`config.mk`:
```
export PLATFORM = asap7
export DESIGN_NAME = cp0_exc_ctrl
export DESIGN_NICKNAME = d
export VERILOG_FILES = /design/src/rtl/cp0_exc_ctrl.sv
export SDC_FILE = /design/constraint.sdc
export NUM_CORES = 1
export LEC_CHECK = 0
export BUFFER_PORTS_ARGS = -buffer_cell BUFx2_ASAP7_75t_R
export CORE_MARGIN = 1
export CORE_UTILIZATION = 55
export CORNER = BC
export DETAILED_ROUTE_END_ITERATION = 10
export PLACE_DENSITY = 0.84
export SYNTH_ARGS = -nofsm -noshare
export SYNTH_HDL_FRONTEND = slang
export SYNTH_SLANG_ARGS = --single-unit
```
`constraint.sdc`:
```
# times in ps, capacitances in fF
create_clock -name Clk -period 480 [get_ports Clk]
set_input_delay 48 -clock Clk [delete_from_list [all_inputs] [get_ports Clk]]
set_output_delay 48 -clock Clk [all_outputs]
set_load 0.5 [all_outputs]
```
`src/rtl/cp0_exc_ctrl.sv`:
```
// CP0 interrupt/exception controller: Status/Cause/EPC, irq sync,
// exception/eret/interrupt redirect. CP0_TIMER_EN adds Count/Compare.
module cp0_exc_ctrl #(
  parameter int          N_IRQ       = 6,
  parameter logic [31:0] VECTOR      = 32'h0000_0070,
  parameter int          SYNC_STAGES = 2
) (
  input  logic             Clk,
  input  logic             Clrn,
  input  logic [31:0]      Pc,
  input  logic [N_IRQ-1:0] IntReq,
  input  logic             ExcOv,
  input  logic             ExcRi,
  input  logic             ExcSys,
  input  logic             Mfc0,
  input  logic             Mtc0,
  input  logic             Eret,
  input  logic [4:0]       Rd,
  input  logic [31:0]      WData,
  output logic [31:0]      RData,
  output logic             Redirect,
  output logic [31:0]      RedirectPc,
  output logic             Kill,
  output logic [N_IRQ-1:0] IntAck,
  output logic [31:0]      Status,
  output logic [31:0]      Cause,
  output logic [31:0]      Epc
);

  localparam logic [7:0] LINE_MASK =
    8'((9'd1 << N_IRQ) - 9'd1);
`ifdef CP0_TIMER_EN
  localparam logic [7:0] IP_MASK = LINE_MASK | 8'h80;
`else
  localparam logic [7:0] IP_MASK = LINE_MASK;
`endif

  logic [N_IRQ-1:0] sync_q [SYNC_STAGES];
  logic [N_IRQ-1:0] sync_d;
  logic             ie;
  logic             exl;
  logic [7:0]       im;
  logic [7:0]       ip;
  logic [7:0]       ip_nx;
  logic [7:0]       keep;
  logic [7:0]       set_b;
  logic [7:0]       pend;
  logic [7:0]       pick;
  logic [4:0]       code;
  logic [31:0]      epc;
  logic             exc;
  logic             take;
  logic             wr;

  assign exc  = ExcRi | ExcOv | ExcSys;
  assign pend = ip & im;
  // isolate lowest set bit: lowest index wins
  assign pick = pend & (~pend + 8'd1);
  assign take = ie & ~exl & (|pick) & ~exc & ~Eret;

  assign Redirect   = exc | Eret | take;
  assign Kill       = exc | take;
  assign RedirectPc = (Eret && !exc) ? epc : VECTOR;
  assign wr         = Mtc0 & ~Redirect;

  assign Status = {16'h0, im, 6'h0, exl, ie};
  assign Cause  = {16'h0, ip, 1'b0, code, 2'b00};
  assign Epc    = epc;

`ifdef CP0_TIMER_EN
  logic [31:0] count;
  logic [31:0] compare;
  logic [31:0] count_nx;
  logic        hit;

  assign count_nx = (wr && Rd == 5'd9) ? WData
                                       : count + 32'd1;
  assign hit = (compare != 32'd0) && (count_nx == compare);

  // Count free-runs; an mtc0 overrides the increment
  always_ff @(posedge Clk or negedge Clrn) begin
    if (!Clrn) begin
      count   <= '0;
      compare <= '0;
    end else begin
      count <= count_nx;
      if (wr && Rd == 5'd11) compare <= WData;
    end
  end
`endif

  // Pending update: software clears via mask, new edges win
  always_comb begin
    keep  = 8'hFF;
    set_b = 8'(sync_q[SYNC_STAGES-1] & ~sync_d);
    if (wr && Rd == 5'd29) keep = WData[15:8];
`ifdef CP0_TIMER_EN
    if (wr && Rd == 5'd11) keep[7] = 1'b0;
    set_b[7] = hit;
`endif
    ip_nx = ((ip & keep) | set_b) & IP_MASK;
  end

  // mfc0 read mux, returns pre-edge values
  always_comb begin
    RData = '0;
    if (Mfc0) begin
      case (Rd)
        5'd28:   RData = Status;
        5'd29:   RData = Cause;
        5'd30:   RData = epc;
`ifdef CP0_TIMER_EN
        5'd9:    RData = count;
        5'd11:   RData = compare;
`endif
        default: RData = '0;
      endcase
    end
  end

  // Interrupt line synchronizers plus edge-detect history
  always_ff @(posedge Clk or negedge Clrn) begin
    if (!Clrn) begin
      for (int s = 0; s < SYNC_STAGES; s++)
        sync_q[s] <= '0;
      sync_d <= '0;
    end else begin
      sync_q[0] <= IntReq;
      for (int s = 1; s < SYNC_STAGES; s++)
        sync_q[s] <= sync_q[s-1];
      sync_d <= sync_q[SYNC_STAGES-1];
    end
  end

  // CP0 state: exception > eret > interrupt > mtc0
  always_ff @(posedge Clk or negedge Clrn) begin
    if (!Clrn) begin
      ie     <= 1'b0;
      exl    <= 1'b0;
      im     <= '0;
      ip     <= '0;
      code   <= '0;
      epc    <= '0;
      IntAck <= '0;
    end else begin
      ip     <= ip_nx;
      IntAck <= take ? pick[N_IRQ-1:0] : '0;
      if (exc) begin
        if (ExcRi)      code <= 5'd10;
        else if (ExcOv) code <= 5'd12;
        else            code <= 5'd8;
        if (!exl) begin
          if (ExcRi || ExcOv) epc <= Pc;
          else                epc <= Pc + 32'd4;
        end
        exl <= 1'b1;
      end else if (Eret) begin
        exl <= 1'b0;
      end else if (take) begin
        epc  <= Pc;
        code <= 5'd0;
        exl  <= 1'b1;
      end else if (wr && Rd == 5'd28) begin
        ie  <= WData[0];
        exl <= WData[1];
        im  <= WData[15:8];
      end else if (wr && Rd == 5'd30) begin
        epc <= WData;
      end
    end
  end

endmodule

```
==> results by group, run 1 <==
Run status
  – Status: finished, final reports clean

Timing
  – Period utilization: a little over two thirds
  – Setup ws final: 142 ps
  – Endpoints failing setup: 0
  – Minimum clock period: approximately 340 ps
  – Fin Setup TNS: 0 ps
  – Max-slew violations: 0
  – RSZ-0062 raised after global routing: no
  – Max Clk Rate: between 2000 and 3000 MHz
  – Clk_skew: roughly 5.0 ps
  – Slew headroom: between 10% and 20%
  – Fin. Hold Viols: 0
  – Measured slew at the worst slew-check pin: between 200 and 300 ps

GRT
  – Vias in the first global route: 6659
  – GRT Total Usage: between 10% and 20%
  – Largest net degree at the start of global routing: between 70 and 80
  – First-pass GRT wire length: around 3500 µm
  – GR Overflow Total: 0

Hold path
  – Worst hold stages: 2
  – Hold path start: IntReq[4]
  – Min-Delay Path Class: in2reg
  – Hold Crit Endpoint: sync_q[10]$_DFF_PN0_

Die
  – I/O pin cnt: around 250
  – DIE WIDTH: approximately 14 µm
  – Starting density of the core: 56.2%
  – Die height: between 10 and 15 µm
  – Core area: about 150 µm²
  – Cell Rows: 45
  – Die area: slightly above 200 µm²

Route
  – Drt first pass iters: 4
  – Via density: around 7.4
  – Antenna viol nets, final: 0
  – Via count: roughly 7400
  – DRC: 0
  – Detailed Route Iter0 Violations: roughly 230
  – Avg WL per Cell: roughly 2.3 µm
  – Detailed Route WL: 2350 µm

Yosys
  – Cell variety after synth: 42
  – Syn Area/Cell: between 0.1 and 0.15 µm²
  – Cells after Synth: about 660
  – Post-Synthesis Cell Area: between 80 and 90 µm²
  – Flops & latches, synth: 75
  – Top FF cell, synth: DFFASRHQNx1
  – Yosys warnings: 1
  – Sequential area share after synthesis: roughly a third
  – Async S/R FF share, synth: 100%

CTS
  – Root Driver: BUFx4
  – CTS Buffer Depth: 2
  – CTS Buf Count: 9
  – Clk slew on worst S/H paths: between 20 and 25 ps
  – # H-tree levels: 3
  – CTS Sinks: 75
  – Clock latency on the worst-skew pair: slightly above 50 ps
  – CTS tree: built
  – Post-CTS setup buffer count: 0

Setup path
  – R2r setup slk: ~140 ps
  – CP Max Fanout: 29
  – Worst R2R Path Depth: 5
  – Arrival time of the worst setup path: approximately 370 ps
  – WS Path Type: reg2reg
  – CP Launch Type: flip-flop
  – Reg-to-reg endpoint: Epc[11]$_DFFE_PN0P_
  – FF-to-FF Start: im[4]$_DFFE_PN0P_
  – CP required: around 520 ps
  – CP Capture Type: flip-flop

Pwr
  – Clk pwr share: approximately 27%
  – Sequential power share: just over 40%
  – NetSw: around 0.23 mW
  – P_leak: ~53 nW
  – Peak supply drop: 0.00184 V
  – Logic gate share of total power: around a third
  – Sw Share: roughly 37%
  – Power Internal: 0.392 mW
  – Pwr/cell area: 6050 nW/µm²
  – Total power: about 0.62 mW

Placement
  – Dpl ws: about 130 ps
  – Port Buffers: between 200 and 250
  – GPL Wtd Cong: a little over 0.6
  – Post-DP HPWL: 1820 µm
  – Cells after DPL: a little under 1000

Flow run
  – Max cap viols: 0

Final layout
  – Share of layout cells above drive strength 1: between 30% and 40%
  – Area growth syn-to-layout: 22.5%
  – # fillers: 870
  – Cell Count, Final, Fillers Out: 1009
  – Final #Nets: 997
  – Diodes inserted: 0
==> routing by layer <==
layer / up-vias / track usage, % / wire [µm]
M7: - / 0 / 0
M6: 0 / 0 / 0
M5: 0 / 5.61 / 160
M4: 177 / 4.83 / 372
M3: 726 / 25.3 / 1080
M2: 3857 / 30.2 / 745
M1: 2689 / - / -
==> flip-flops by register name (all words and copies together), names as in the netlist <==
signal and flops:
Epc 32, sync_q 12, im 8, IntAck 6, ip 6, sync_d 6
code 3, exl 1, ie 1
==> worst max-delay path by stage <==
stage | from | slack [ps] | cells after the start | end
2_1_floorplan | ExcRi | 256 | 8 | Epc[19]$_DFFE_PN0P_
3_3_place_gp | Eret | 136 | 5 | Epc[27]$_DFFE_PN0P_
3_5_place_dp | Eret | 135 | 5 | Epc[11]$_DFFE_PN0P_
4_1_cts | im[2]$_DFFE_PN0P_ | 150 | 5 | Epc[11]$_DFFE_PN0P_
5_1_grt | im[2]$_DFFE_PN0P_ | 133 | 5 | Epc[11]$_DFFE_PN0P_
6_report | im[4]$_DFFE_PN0P_ | 142 | 5 | Epc[11]$_DFFE_PN0P_
==> cell type report <==
type | instances | area [µm²] | share of cell area (%)
Tap cell | 90 | 2.62 | 2.55
Clock buffer | 9 | 0.919 | 0.891
Timing Repair Buffer | 214 | 15.6 | 15.2
Multi-Input combinational cell | 386 | 43.5 | 42.2
Tie cell | 120 | 5.25 | 5.09
Inverter | 108 | 4.78 | 4.64
Clock inverter | 7 | 1.90 | 1.84
Sequential cell | 75 | 28.4 | 27.6
==> placed cells by master (no fill, tap or decap), types with 18 or more instances in the layout <==
master	count
DFFASRHQNx1	75
BUFx2	211
AND4x1	23
AND3x1	57
AO21x1	37
AND2x2	18
TIELOx1	45
OA21x2	34
TIEHIx1	75
NOR2x1	32
AND5x1	18
INVx1	106
==> cells in the mapped netlist, types with 10 or more instances <==
cell         count  area [µm²]
INVx1          106        4.64
BUFx2           80        5.83
DFFASRHQNx1     75        28.4
AND3x1          57        4.99
AO21x1          37        3.24
OA21x2          34        3.47
NOR2x1          32        2.80
AND4x1          23        2.35
AND2x2          18        1.57
AND5x1          18        2.10
AOI21x1         16        1.87
NAND2x1         16        1.40
OAI22x1         14        2.04
AO221x1         12        1.75
OA31x2          12        2.62
OA211x2         11        1.28
OA22x2          10        1.46
==> worst max-delay path: stages, from the launching register on <==
cell         delay, ps
DFFASRHQNx1         59
OA22x2              26
AND4x1              43
OAI22x1             64
NAND2x2             80
OA31x2              41
==> what timing repair did <==
item,CTS,global route
hold endpoints to repair,6,0
hold buffers,6,0
resized for setup,0,0
==> kinds of logic (layout without fill, tap and decap cells) <==
kind of cell / after synthesis / count (layout) / synth area share (%)
buf+inv: 201 / 338 / 14.4
other cells: 2 / 120 / 0.104
xor+xnor: 2 / 2 / 0.381
compound gates: 178 / 178 / 26.9
flops: 75 / 75 / 33.8
simple gates: 206 / 206 / 24.4
==> metrics by stage <==
| step | instance area, µm² | utilization [%] | hold WS, ps |
|---|---|---|---|
| finish | 103 | 68.9 | 4.16 |
| floorplan | 89.3 | - | 30.8 |
| detailed placement | 99.8 | 66.7 | 31.5 |
| global placement | 99.8 | 66.7 | 31.3 |
| CTS | 103 | 68.9 | 4.02 |
| global route | 103 | 68.9 | 1.76 |
==> power groups by stage <==
| stage | registers [mW] | clock network (mW) | logic [mW] |
|---|---|---|---|
| 3_5_place_dp | 0.261 | 0 | 0.196 |
| 6_report | 0.255 | 0.170 | 0.199 |
| 2_1_floorplan | 0.257 | 0 | 0.134 |
| 4_1_cts | 0.255 | 0.169 | 0.198 |
| 5_1_grt | 0.256 | 0.177 | 0.209 |
| 3_3_place_gp | 0.260 | 0 | 0.195 |
Power figures use the tool's default switching activity.
==> run 2, diff against run 1 <==
--- a/config.mk
+++ b/config.mk
@@ -5,12 +5,13 @@
 export SDC_FILE = /design/constraint.sdc
 export NUM_CORES = 1
 export LEC_CHECK = 0
+export ABC_AREA = 1
 export BUFFER_PORTS_ARGS = -buffer_cell BUFx2_ASAP7_75t_R
 export CORE_MARGIN = 1
-export CORE_UTILIZATION = 55
+export CORE_UTILIZATION = 52
 export CORNER = BC
 export DETAILED_ROUTE_END_ITERATION = 10
-export PLACE_DENSITY = 0.84
+export PLACE_DENSITY = 0.8
 export SYNTH_ARGS = -nofsm -noshare
 export SYNTH_HDL_FRONTEND = slang
 export SYNTH_SLANG_ARGS = --single-unit
==> constraint.sdc (replaced) <==
# times in ps, capacitances in fF
create_clock -name Clk -period 315 [get_ports Clk]
set_input_delay 31.5 -clock Clk [delete_from_list [all_inputs] [get_ports Clk]]
set_output_delay 31.5 -clock Clk [all_outputs]
set_load 0.5 [all_outputs]
==> run 2 against run 1 <==
  * Clock skew decreased by 0.73 ps
  * Global-route usage down 1.5 points
  * Clock power increased by 47%
  * Worst hold slack worse by 2.6 ps
  * Synthesized cell count rose by 5.3%
  * First-iteration DRC count is 29% lower
==> results by group, run 2 <==
Final layout
  – Sequential Area: 28.4 µm² (unchanged)
  – Diodes inserted: 0 (unchanged)
  – Area of the multi-input gates: 44.5 µm² (+2.4%)
  – Area growth syn-to-layout: 27.3%
  – # fillers: 917 (+5.4%)
  – Max FFs per register: 32 (unchanged)
  – Final #Nets: 1087 (+9.0%)
  – Share of layout cells above drive strength 1: 37.3% (+0.050 points)
  – Most frequent cells in the layout: 233 x BUFx2, 120 x INVx1, 76 x NAND2x1
  – Commonest non-fill, non-tap cell in the layout: BUFx2
  – Core Util, Final: 68.2% (-0.73 points)

Yosys
  – Cell variety after synth: 35 (-17%)
  – Post-Synthesis Cell Area: 84.1 µm² (about the same)
  – Share of the synthesized area in the top cell type: 33.8% (about the same)
  – Flops & latches, synth: 75 (unchanged)
  – Yosys warnings: 1 (unchanged)
  – Async S/R FF share, synth: 100% (unchanged)
  – Most common cell in the netlist: INVx1
  – Leading post-synthesis cells by cell area: DFFASRHQNx1 34%, NAND2x1 7.9%, AND2x2 6.9%, OAI21x1 6.8%, INVx1 6.2%
  – Sequential area share after synthesis: 33.8% (about the same)
  – Syn Area/Cell: 0.120 µm² (-5.1%)
  – Yosys top cell by area: DFFASRHQNx1
  – Top FF cell, synth: DFFASRHQNx1
  – Cells after Synth: 699 (+5.3%)
  – Top post-synthesis cells by count: 120 x INVx1, 76 x NAND2x1, 75 x DFFASRHQNx1

CTS
  – Clock latency on the worst-skew pair: 50 ps (about the same)
  – Clk slew on worst S/H paths: 22 ps (about the same)
  – CTS tree: built
  – Root Driver: BUFx4
  – Hold-fix buffers, CTS: 24 (+18)
  – CTS Buffer Depth: 2 (unchanged)
  – CTS Buf Count: 9 (unchanged)
  – Cts repair resizes: 0 (unchanged)
  – CTS Sinks: 75 (unchanged)
  – # H-tree levels: 3 (unchanged)
  – Post-CTS setup buffer count: 0 (unchanged)

Flow run
  – Max cap viols: 0 (unchanged)

Setup path
  – Crit path launch: ip[0]$_DFF_PN0_
  – CP Capture Point: Kill
  – CP Max Fanout: 32 (+10%)
  – CP required: 284 ps (-232 ps)
  – CP Launch Type: flip-flop
  – CP Capture Type: output pin
  – FF-to-FF Start: ip[0]$_DFF_PN0_
  – Worst R2R Path Depth: 10 (+5)
  – WS Path Type: reg2out
  – R2r setup slk: 50 ps (-92 ps)
  – Arrival time of the worst setup path: 265 ps (-108 ps)
  – Reg-to-reg endpoint: Epc[18]$_DFFE_PN0P_

Timing
  – Measured slew at the worst slew-check pin: 115 ps (-162 ps)
  – Max Clk Rate: 3370 MHz
  – Clk_skew: 4.29 ps (-0.725 ps)
  – Max-slew violations: 0 (unchanged)
  – Fin Setup TNS: 0 ps (unchanged)
  – Fin. Hold Viols: 0 (unchanged)
  – Minimum clock period: between 200 and 300 ps
  – Slew headroom: 64.1% (+51 points)
  – Period utilization: between 90% and 100%
  – RSZ-0062 raised after global routing: no
  – Endpoints failing setup: 0 (unchanged)

Route
  – Avg WL per Cell: 1.95 µm (-16%)
  – Via count: 7139 (-4.2%)
  – Detailed Route WL: 2150 µm (-8.7%)
  – Antenna viol nets, final: 0 (unchanged)
  – Via density: 6.48 (-12%)
  – Detailed Route Iter0 Violations: 159 (-29%)
  – DRC: 0 (unchanged)
  – Drt first pass iters: 4 (unchanged)

GRT
  – First-pass GRT wire length: 3250 µm (-7.5%)
  – Largest net degree at the start of global routing: 34 (-55%)
  – Vias in the first global route: 6605 (-0.81%)
  – GR Overflow Total: 0 (unchanged)
  – GRT Total Usage: 11.9% (-1.5 points)

Hold path
  – Min-Delay Path Class: in2async

Run status
  – Status: finished, final reports clean

Placement
  – Port Buffers: 205 (unchanged)
  – Post-DP HPWL: 1780 µm (-2.4%)
  – GPL Wtd Cong: 0.578 (-5.1%)

Pwr
  – Pwr/cell area: 8730 nW/µm² (+44%)
  – Sw Share: 39.5% (+2.3 points)
  – Sequential power share: 38.2% (-2.6 points)
  – Clk pwr share: 26.8% (-0.5 points)
  – Power Internal: 0.564 mW (+44%)
  – P_leak: 56.7 nW (+7.8%)
  – Peak supply drop: 0.00304 V (+66%)
  – NetSw: 0.369 mW (+59%)
  – Logic gate share of total power: 35.0% (+3.1 points)

Die
  – Cell Rows: 46 (+2.2%)
  – Starting density of the core: 53.6% (-2.7 points)
  – Core area: 157 µm² (+4.9%)
  – I/O pin cnt: 251 (unchanged)
  – DIE WIDTH: 14.7 µm (+2.4%)
  – Die height: 14.7 µm (+2.4%)
  – Die area: 216 µm² (+4.9%)
## run 2: changes by cell type after synthesis, moves of 17 or more
cell / previous run / this run
BUFx2: 80 / 63
AND2x2: 18 / 66
NOR2x1: 32 / 49
AND5x1: 18 / 0
NAND2x1: 16 / 76
OAI21x1: 2 / 49
AND3x1: 57 / 24
## run 2: layout make-up
class,count,area share (%)
Clock inverter,7,1.55
Sequential cell,75,26.6
Clock buffer,9,0.859
Tie cell,120,4.91
Inverter,121,4.96
Tap cell,92,2.51
Multi-Input combinational cell,431,41.6
Timing Repair Buffer,246,17.0
## run 2: worst min-delay path by stage
stage                        startpoint              endpoint  slack (ps)  depth (start not counted)
floorplan                          Clrn    Epc[0]$_DFFE_PN0P_          15                          0
global placement    sync_q[7]$_DFF_PN0_   sync_q[1]$_DFF_PN0_          31                          1
finish                             Clrn  sync_q[11]$_DFF_PN0_           2                          2
global route                  IntReq[2]   sync_q[8]$_DFF_PN0_         0.4                          3
detailed placement  sync_q[9]$_DFF_PN0_   sync_q[3]$_DFF_PN0_          31                          1
CTS                           IntReq[4]  sync_q[10]$_DFF_PN0_         0.6                          3
## run 2: through the flow
step,total power [mW],instance area [µm²],hold slack (ps),cells,setup WS [ps]
2_1_floorplan,0.579,89.2,14.6,817,86.8
3_3_place_gp,0.678,102,30.9,1057,38.1
3_5_place_dp,0.683,102,31.0,1057,33.2
4_1_cts,0.931,107,0.650,1097,17.9
5_1_grt,0.964,107,0.357,1101,4.75
6_report,0.933,107,1.52,1101,18.1
## run 2: metal layers
layer | track usage [%] | wire length, µm
M5 | 4.98 | 148
M2 | 27.2 | 693
M4 | 4.54 | 338
M6 | 0 | 0
M3 | 22.2 | 969
M7 | 0 | 0
## run 2: power by group through the flow
stage          clock, mW  combinational, mW  sequential, mW
2_1_floorplan          0              0.216           0.363
3_3_place_gp           0              0.313           0.366
3_5_place_dp           0              0.317           0.366
4_1_cts            0.249              0.325           0.357
5_1_grt            0.260              0.344           0.359
6_report           0.250              0.327           0.357
## run 2: logic make-up after synthesis
logic type	Yosys count	share of synthesized area (%)
compound gates	169	22.8
buf+inv	191	13.1
simple gates	253	28.4
xor+xnor	9	1.72
other cells	2	0.104
flops	75	33.8
## run 2: worst max-delay path, cell delays in order (launching register included)
cell         delay [ps]
DFFASRHQNx1          52
NOR2x1               14
NOR2x1               17
NAND2x1              15
OAI21x1              16
AND2x4               21
BUFx3                36
INVx1                24
BUFx2                18
==> run 3, diff against run 2 <==
--- a/config.mk
+++ b/config.mk
@@ -7,11 +7,13 @@
 export LEC_CHECK = 0
 export ABC_AREA = 1
 export BUFFER_PORTS_ARGS = -buffer_cell BUFx2_ASAP7_75t_R
+export CORE_ASPECT_RATIO = 0.7
 export CORE_MARGIN = 1
 export CORE_UTILIZATION = 52
 export CORNER = BC
 export DETAILED_ROUTE_END_ITERATION = 10
 export PLACE_DENSITY = 0.8
+export REMOVE_ABC_BUFFERS = 1
 export SYNTH_ARGS = -nofsm -noshare
 export SYNTH_HDL_FRONTEND = slang
 export SYNTH_SLANG_ARGS = --single-unit
==> run 3 against run 2 <==
  * Global-route usage is essentially flat
  * Final area down 0.91%
  * Clock-buffer cell count is 1 higher
  * Clock power is 6% lower
  * Critical path type is now reg2reg
  * Worst hold slack gained 1.5 ps
  * Largest cell class unchanged
  * Critical endpoint is now Epc[6]$_DFFE_PN0P_
  * Combinational power hardly changed
  * Cell count down 1.1%
  * First-iteration DRC count fell by 30%
  * Sequential cell count did not move
==> results by group, run 3 (synthesis results as in run 2) <==
Final layout
  – Diodes inserted: 0 (unchanged)
  – Final #Nets: 1089 (+0.18%)
  – Core Util, Final: 66.6% (-1.6 points)
  – Share of layout cells above drive strength 1: 37.4% (+0.12 points)
  – Area growth syn-to-layout: 26.1%
  – Most frequent cells in the layout: 234 x BUFx2, 120 x INVx1, 76 x NAND2x1
  – Max FFs per register: 32 (unchanged)
  – # fillers: 949 (+3.5%)
  – Commonest non-fill, non-tap cell in the layout: BUFx2

Placement
  – GPL Wtd Cong: 0.577 (-0.19%)
  – Post-DP HPWL: 1760 µm (-0.82%)
  – Dpl ws: 44.3 ps (+11.0 ps)
  – Port Buffers: 205 (unchanged)

Flow run
  – Max cap viols: 0 (unchanged)

Timing
  – RSZ-0062 raised after global routing: no
  – Measured slew at the worst slew-check pin: 145 ps (+30.6 ps)
  – Setup ws final: 26.2 ps (+8.11 ps)
  – Fin. Hold Viols: 0 (unchanged)
  – Endpoints failing setup: 0 (unchanged)
  – Hold WS: 3.01 ps (+1.50 ps)
  – Max-slew violations: 0 (unchanged)
  – Period utilization: 91.7% (-2.6 points)
  – Minimum clock period: 289 ps (-8.11 ps)
  – Clk_skew: 3.75 ps (-0.549 ps)
  – Max Clk Rate: 3460 MHz (+2.8%)
  – Slew headroom: 54.6% (-9.6 points)

Route
  – Via density: 6.58 (+1.5%)
  – DRC: 0 (unchanged)
  – Detailed Route WL: 2170 µm (+1.1%)
  – Detailed Route Iter0 Violations: 111 (-30%)
  – Drt first pass iters: 4 (unchanged)
  – Via count: 7167 (+0.39%)
  – Antenna viol nets, final: 0 (unchanged)
  – Avg WL per Cell: 2.00 µm (+2.2%)

GRT
  – Grt M3 use: 20.7% (-1.5 points)
  – GRT Max-Usage Layer: M2
  – GRT M2 Usage: 30.1% (+2.8 points)
  – M4 usage: 5.02% (+0.48 points)
  – GR Overflow Total: 0 (unchanged)
  – First-pass GRT wire length: 3350 µm (+3.1%)
  – GRT Total Usage: 12.0% (+0.032 points)
  – Vias in the first global route: 6617 (+0.18%)
  – Largest net degree at the start of global routing: 44 (+29%)

Run status
  – Status: finished, final reports clean

Die
  – Starting density of the core: 52.8% (-0.77 points)
  – DIE WIDTH: 17.2 µm (+17%)
  – I/O pin cnt: 251 (unchanged)
  – Die height: 12.6 µm (-14%)
  – Cell Rows: 39 (-15%)
  – Core area: 159 µm² (+1.4%)
  – Die area: 217 µm² (+0.38%)

Setup path
  – CP Launch Type: flip-flop
  – Arrival time of the worst setup path: 325 ps (+60 ps)
  – Critical path's largest stage delay: 49 ps (-3 ps)
  – Worst R2R Path Depth: 9 (-1)
  – R2r setup slk: 26 ps (-24 ps)
  – CP Capture Type: flip-flop
  – CP cell instances: NOR2x1, NOR2x1, NAND2x1, OAI21x1, AND2x4, OAI21x1, NAND2x2, BUFx3, OA21x2
  – CP required: 351 ps (+68 ps)
  – CP Max Fanout: 33 (+3.1%)
  – Slowest-stage cell, CP: DFFASRHQNx1
  – WS Path Type: reg2reg

CTS
  – CTS Sinks: 75 (unchanged)
  – CTS Buf Count: 9 (unchanged)
  – Clock latency on the worst-skew pair: 49 ps (about the same)
  – CTS Buffer Depth: 2 (unchanged)
  – Cts repair resizes: 0 (unchanged)
  – CTS tree: built
  – # H-tree levels: 3 (unchanged)
  – Root Driver: BUFx4
  – Clk slew on worst S/H paths: 20 ps (-2 ps)

Pwr
  – Pwr/cell area: 8640 nW/µm² (-1.0%)
  – Peak supply drop: 0.00311 V (+2.2%)
  – Total power: 0.915 mW (-1.9%)
  – P_leak: 56.8 nW (+0.24%)

Hold path
  – Min-Delay Path Class: in2reg
  – Worst hold stages: 3
run 3: cell type report:
| cell class | instances | area [µm²] | area share (%) |
|---|---|---|---|
| multi-input combinational | 431 | 44.5 | 42.0 |
| clock inverter | 6 | 0.787 | 0.743 |
| sequential | 75 | 28.4 | 26.8 |
| clock buffer | 10 | 0.991 | 0.935 |
| tie | 120 | 5.25 | 4.95 |
| inverter | 121 | 5.31 | 5.01 |
| timing repair buffer | 248 | 18.4 | 17.4 |
| tap | 78 | 2.27 | 2.15 |
run 3: per-stage QoR:
stage	TNS, ps	cell area [µm²]	instances
after CTS	0	106	1085
after global routing	0	106	1089
final	0	106	1089
after floorplan	-1946	83.5	747
after detailed placement	0	102	1046
after global placement	0	102	1046
run 3: final timing paths:
check | from | to
max | im[0]$_DFFE_PN0P_ | Epc[6]$_DFFE_PN0P_
min | IntReq[4] | sync_q[10]$_DFF_PN0_
max reg2reg | im[0]$_DFFE_PN0P_ | Epc[6]$_DFFE_PN0P_
min reg2reg | sync_q[11]$_DFF_PN0_ | sync_q[5]$_DFF_PN0_
max in group asynchronous | Clrn | sync_q[1]$_DFF_PN0_
min in group asynchronous | Clrn | IntAck[4]$_DFF_PN0_
run 3: critical path: cells and delay by family, from the launching register on:
family	cells	cell delay [ps]
AND/OR/NAND/NOR	5	118
AO/OA/AOI/OAI	3	67
flip-flops	1	49
buffers and inverters	1	35
run 3: report_power, final:
group          switching (mW)  internal, mW
Sequential             0.0194         0.338
Combinational           0.188         0.137
Clock                   0.147        0.0864
Total                   0.354         0.561
run 3: repair_timing:
action	CTS	global route
endpoints found under the hold margin	18	5
setup buffers	0	0
endpoints found under the setup margin	0	1
hold buffers	23	5
run 3: routing by layer:
metal,share of wire [%],routed length [µm]
M2,38,831
M3,42,910
M4,15,328
M5,4.7,102
M6,0,0
M7,0,0
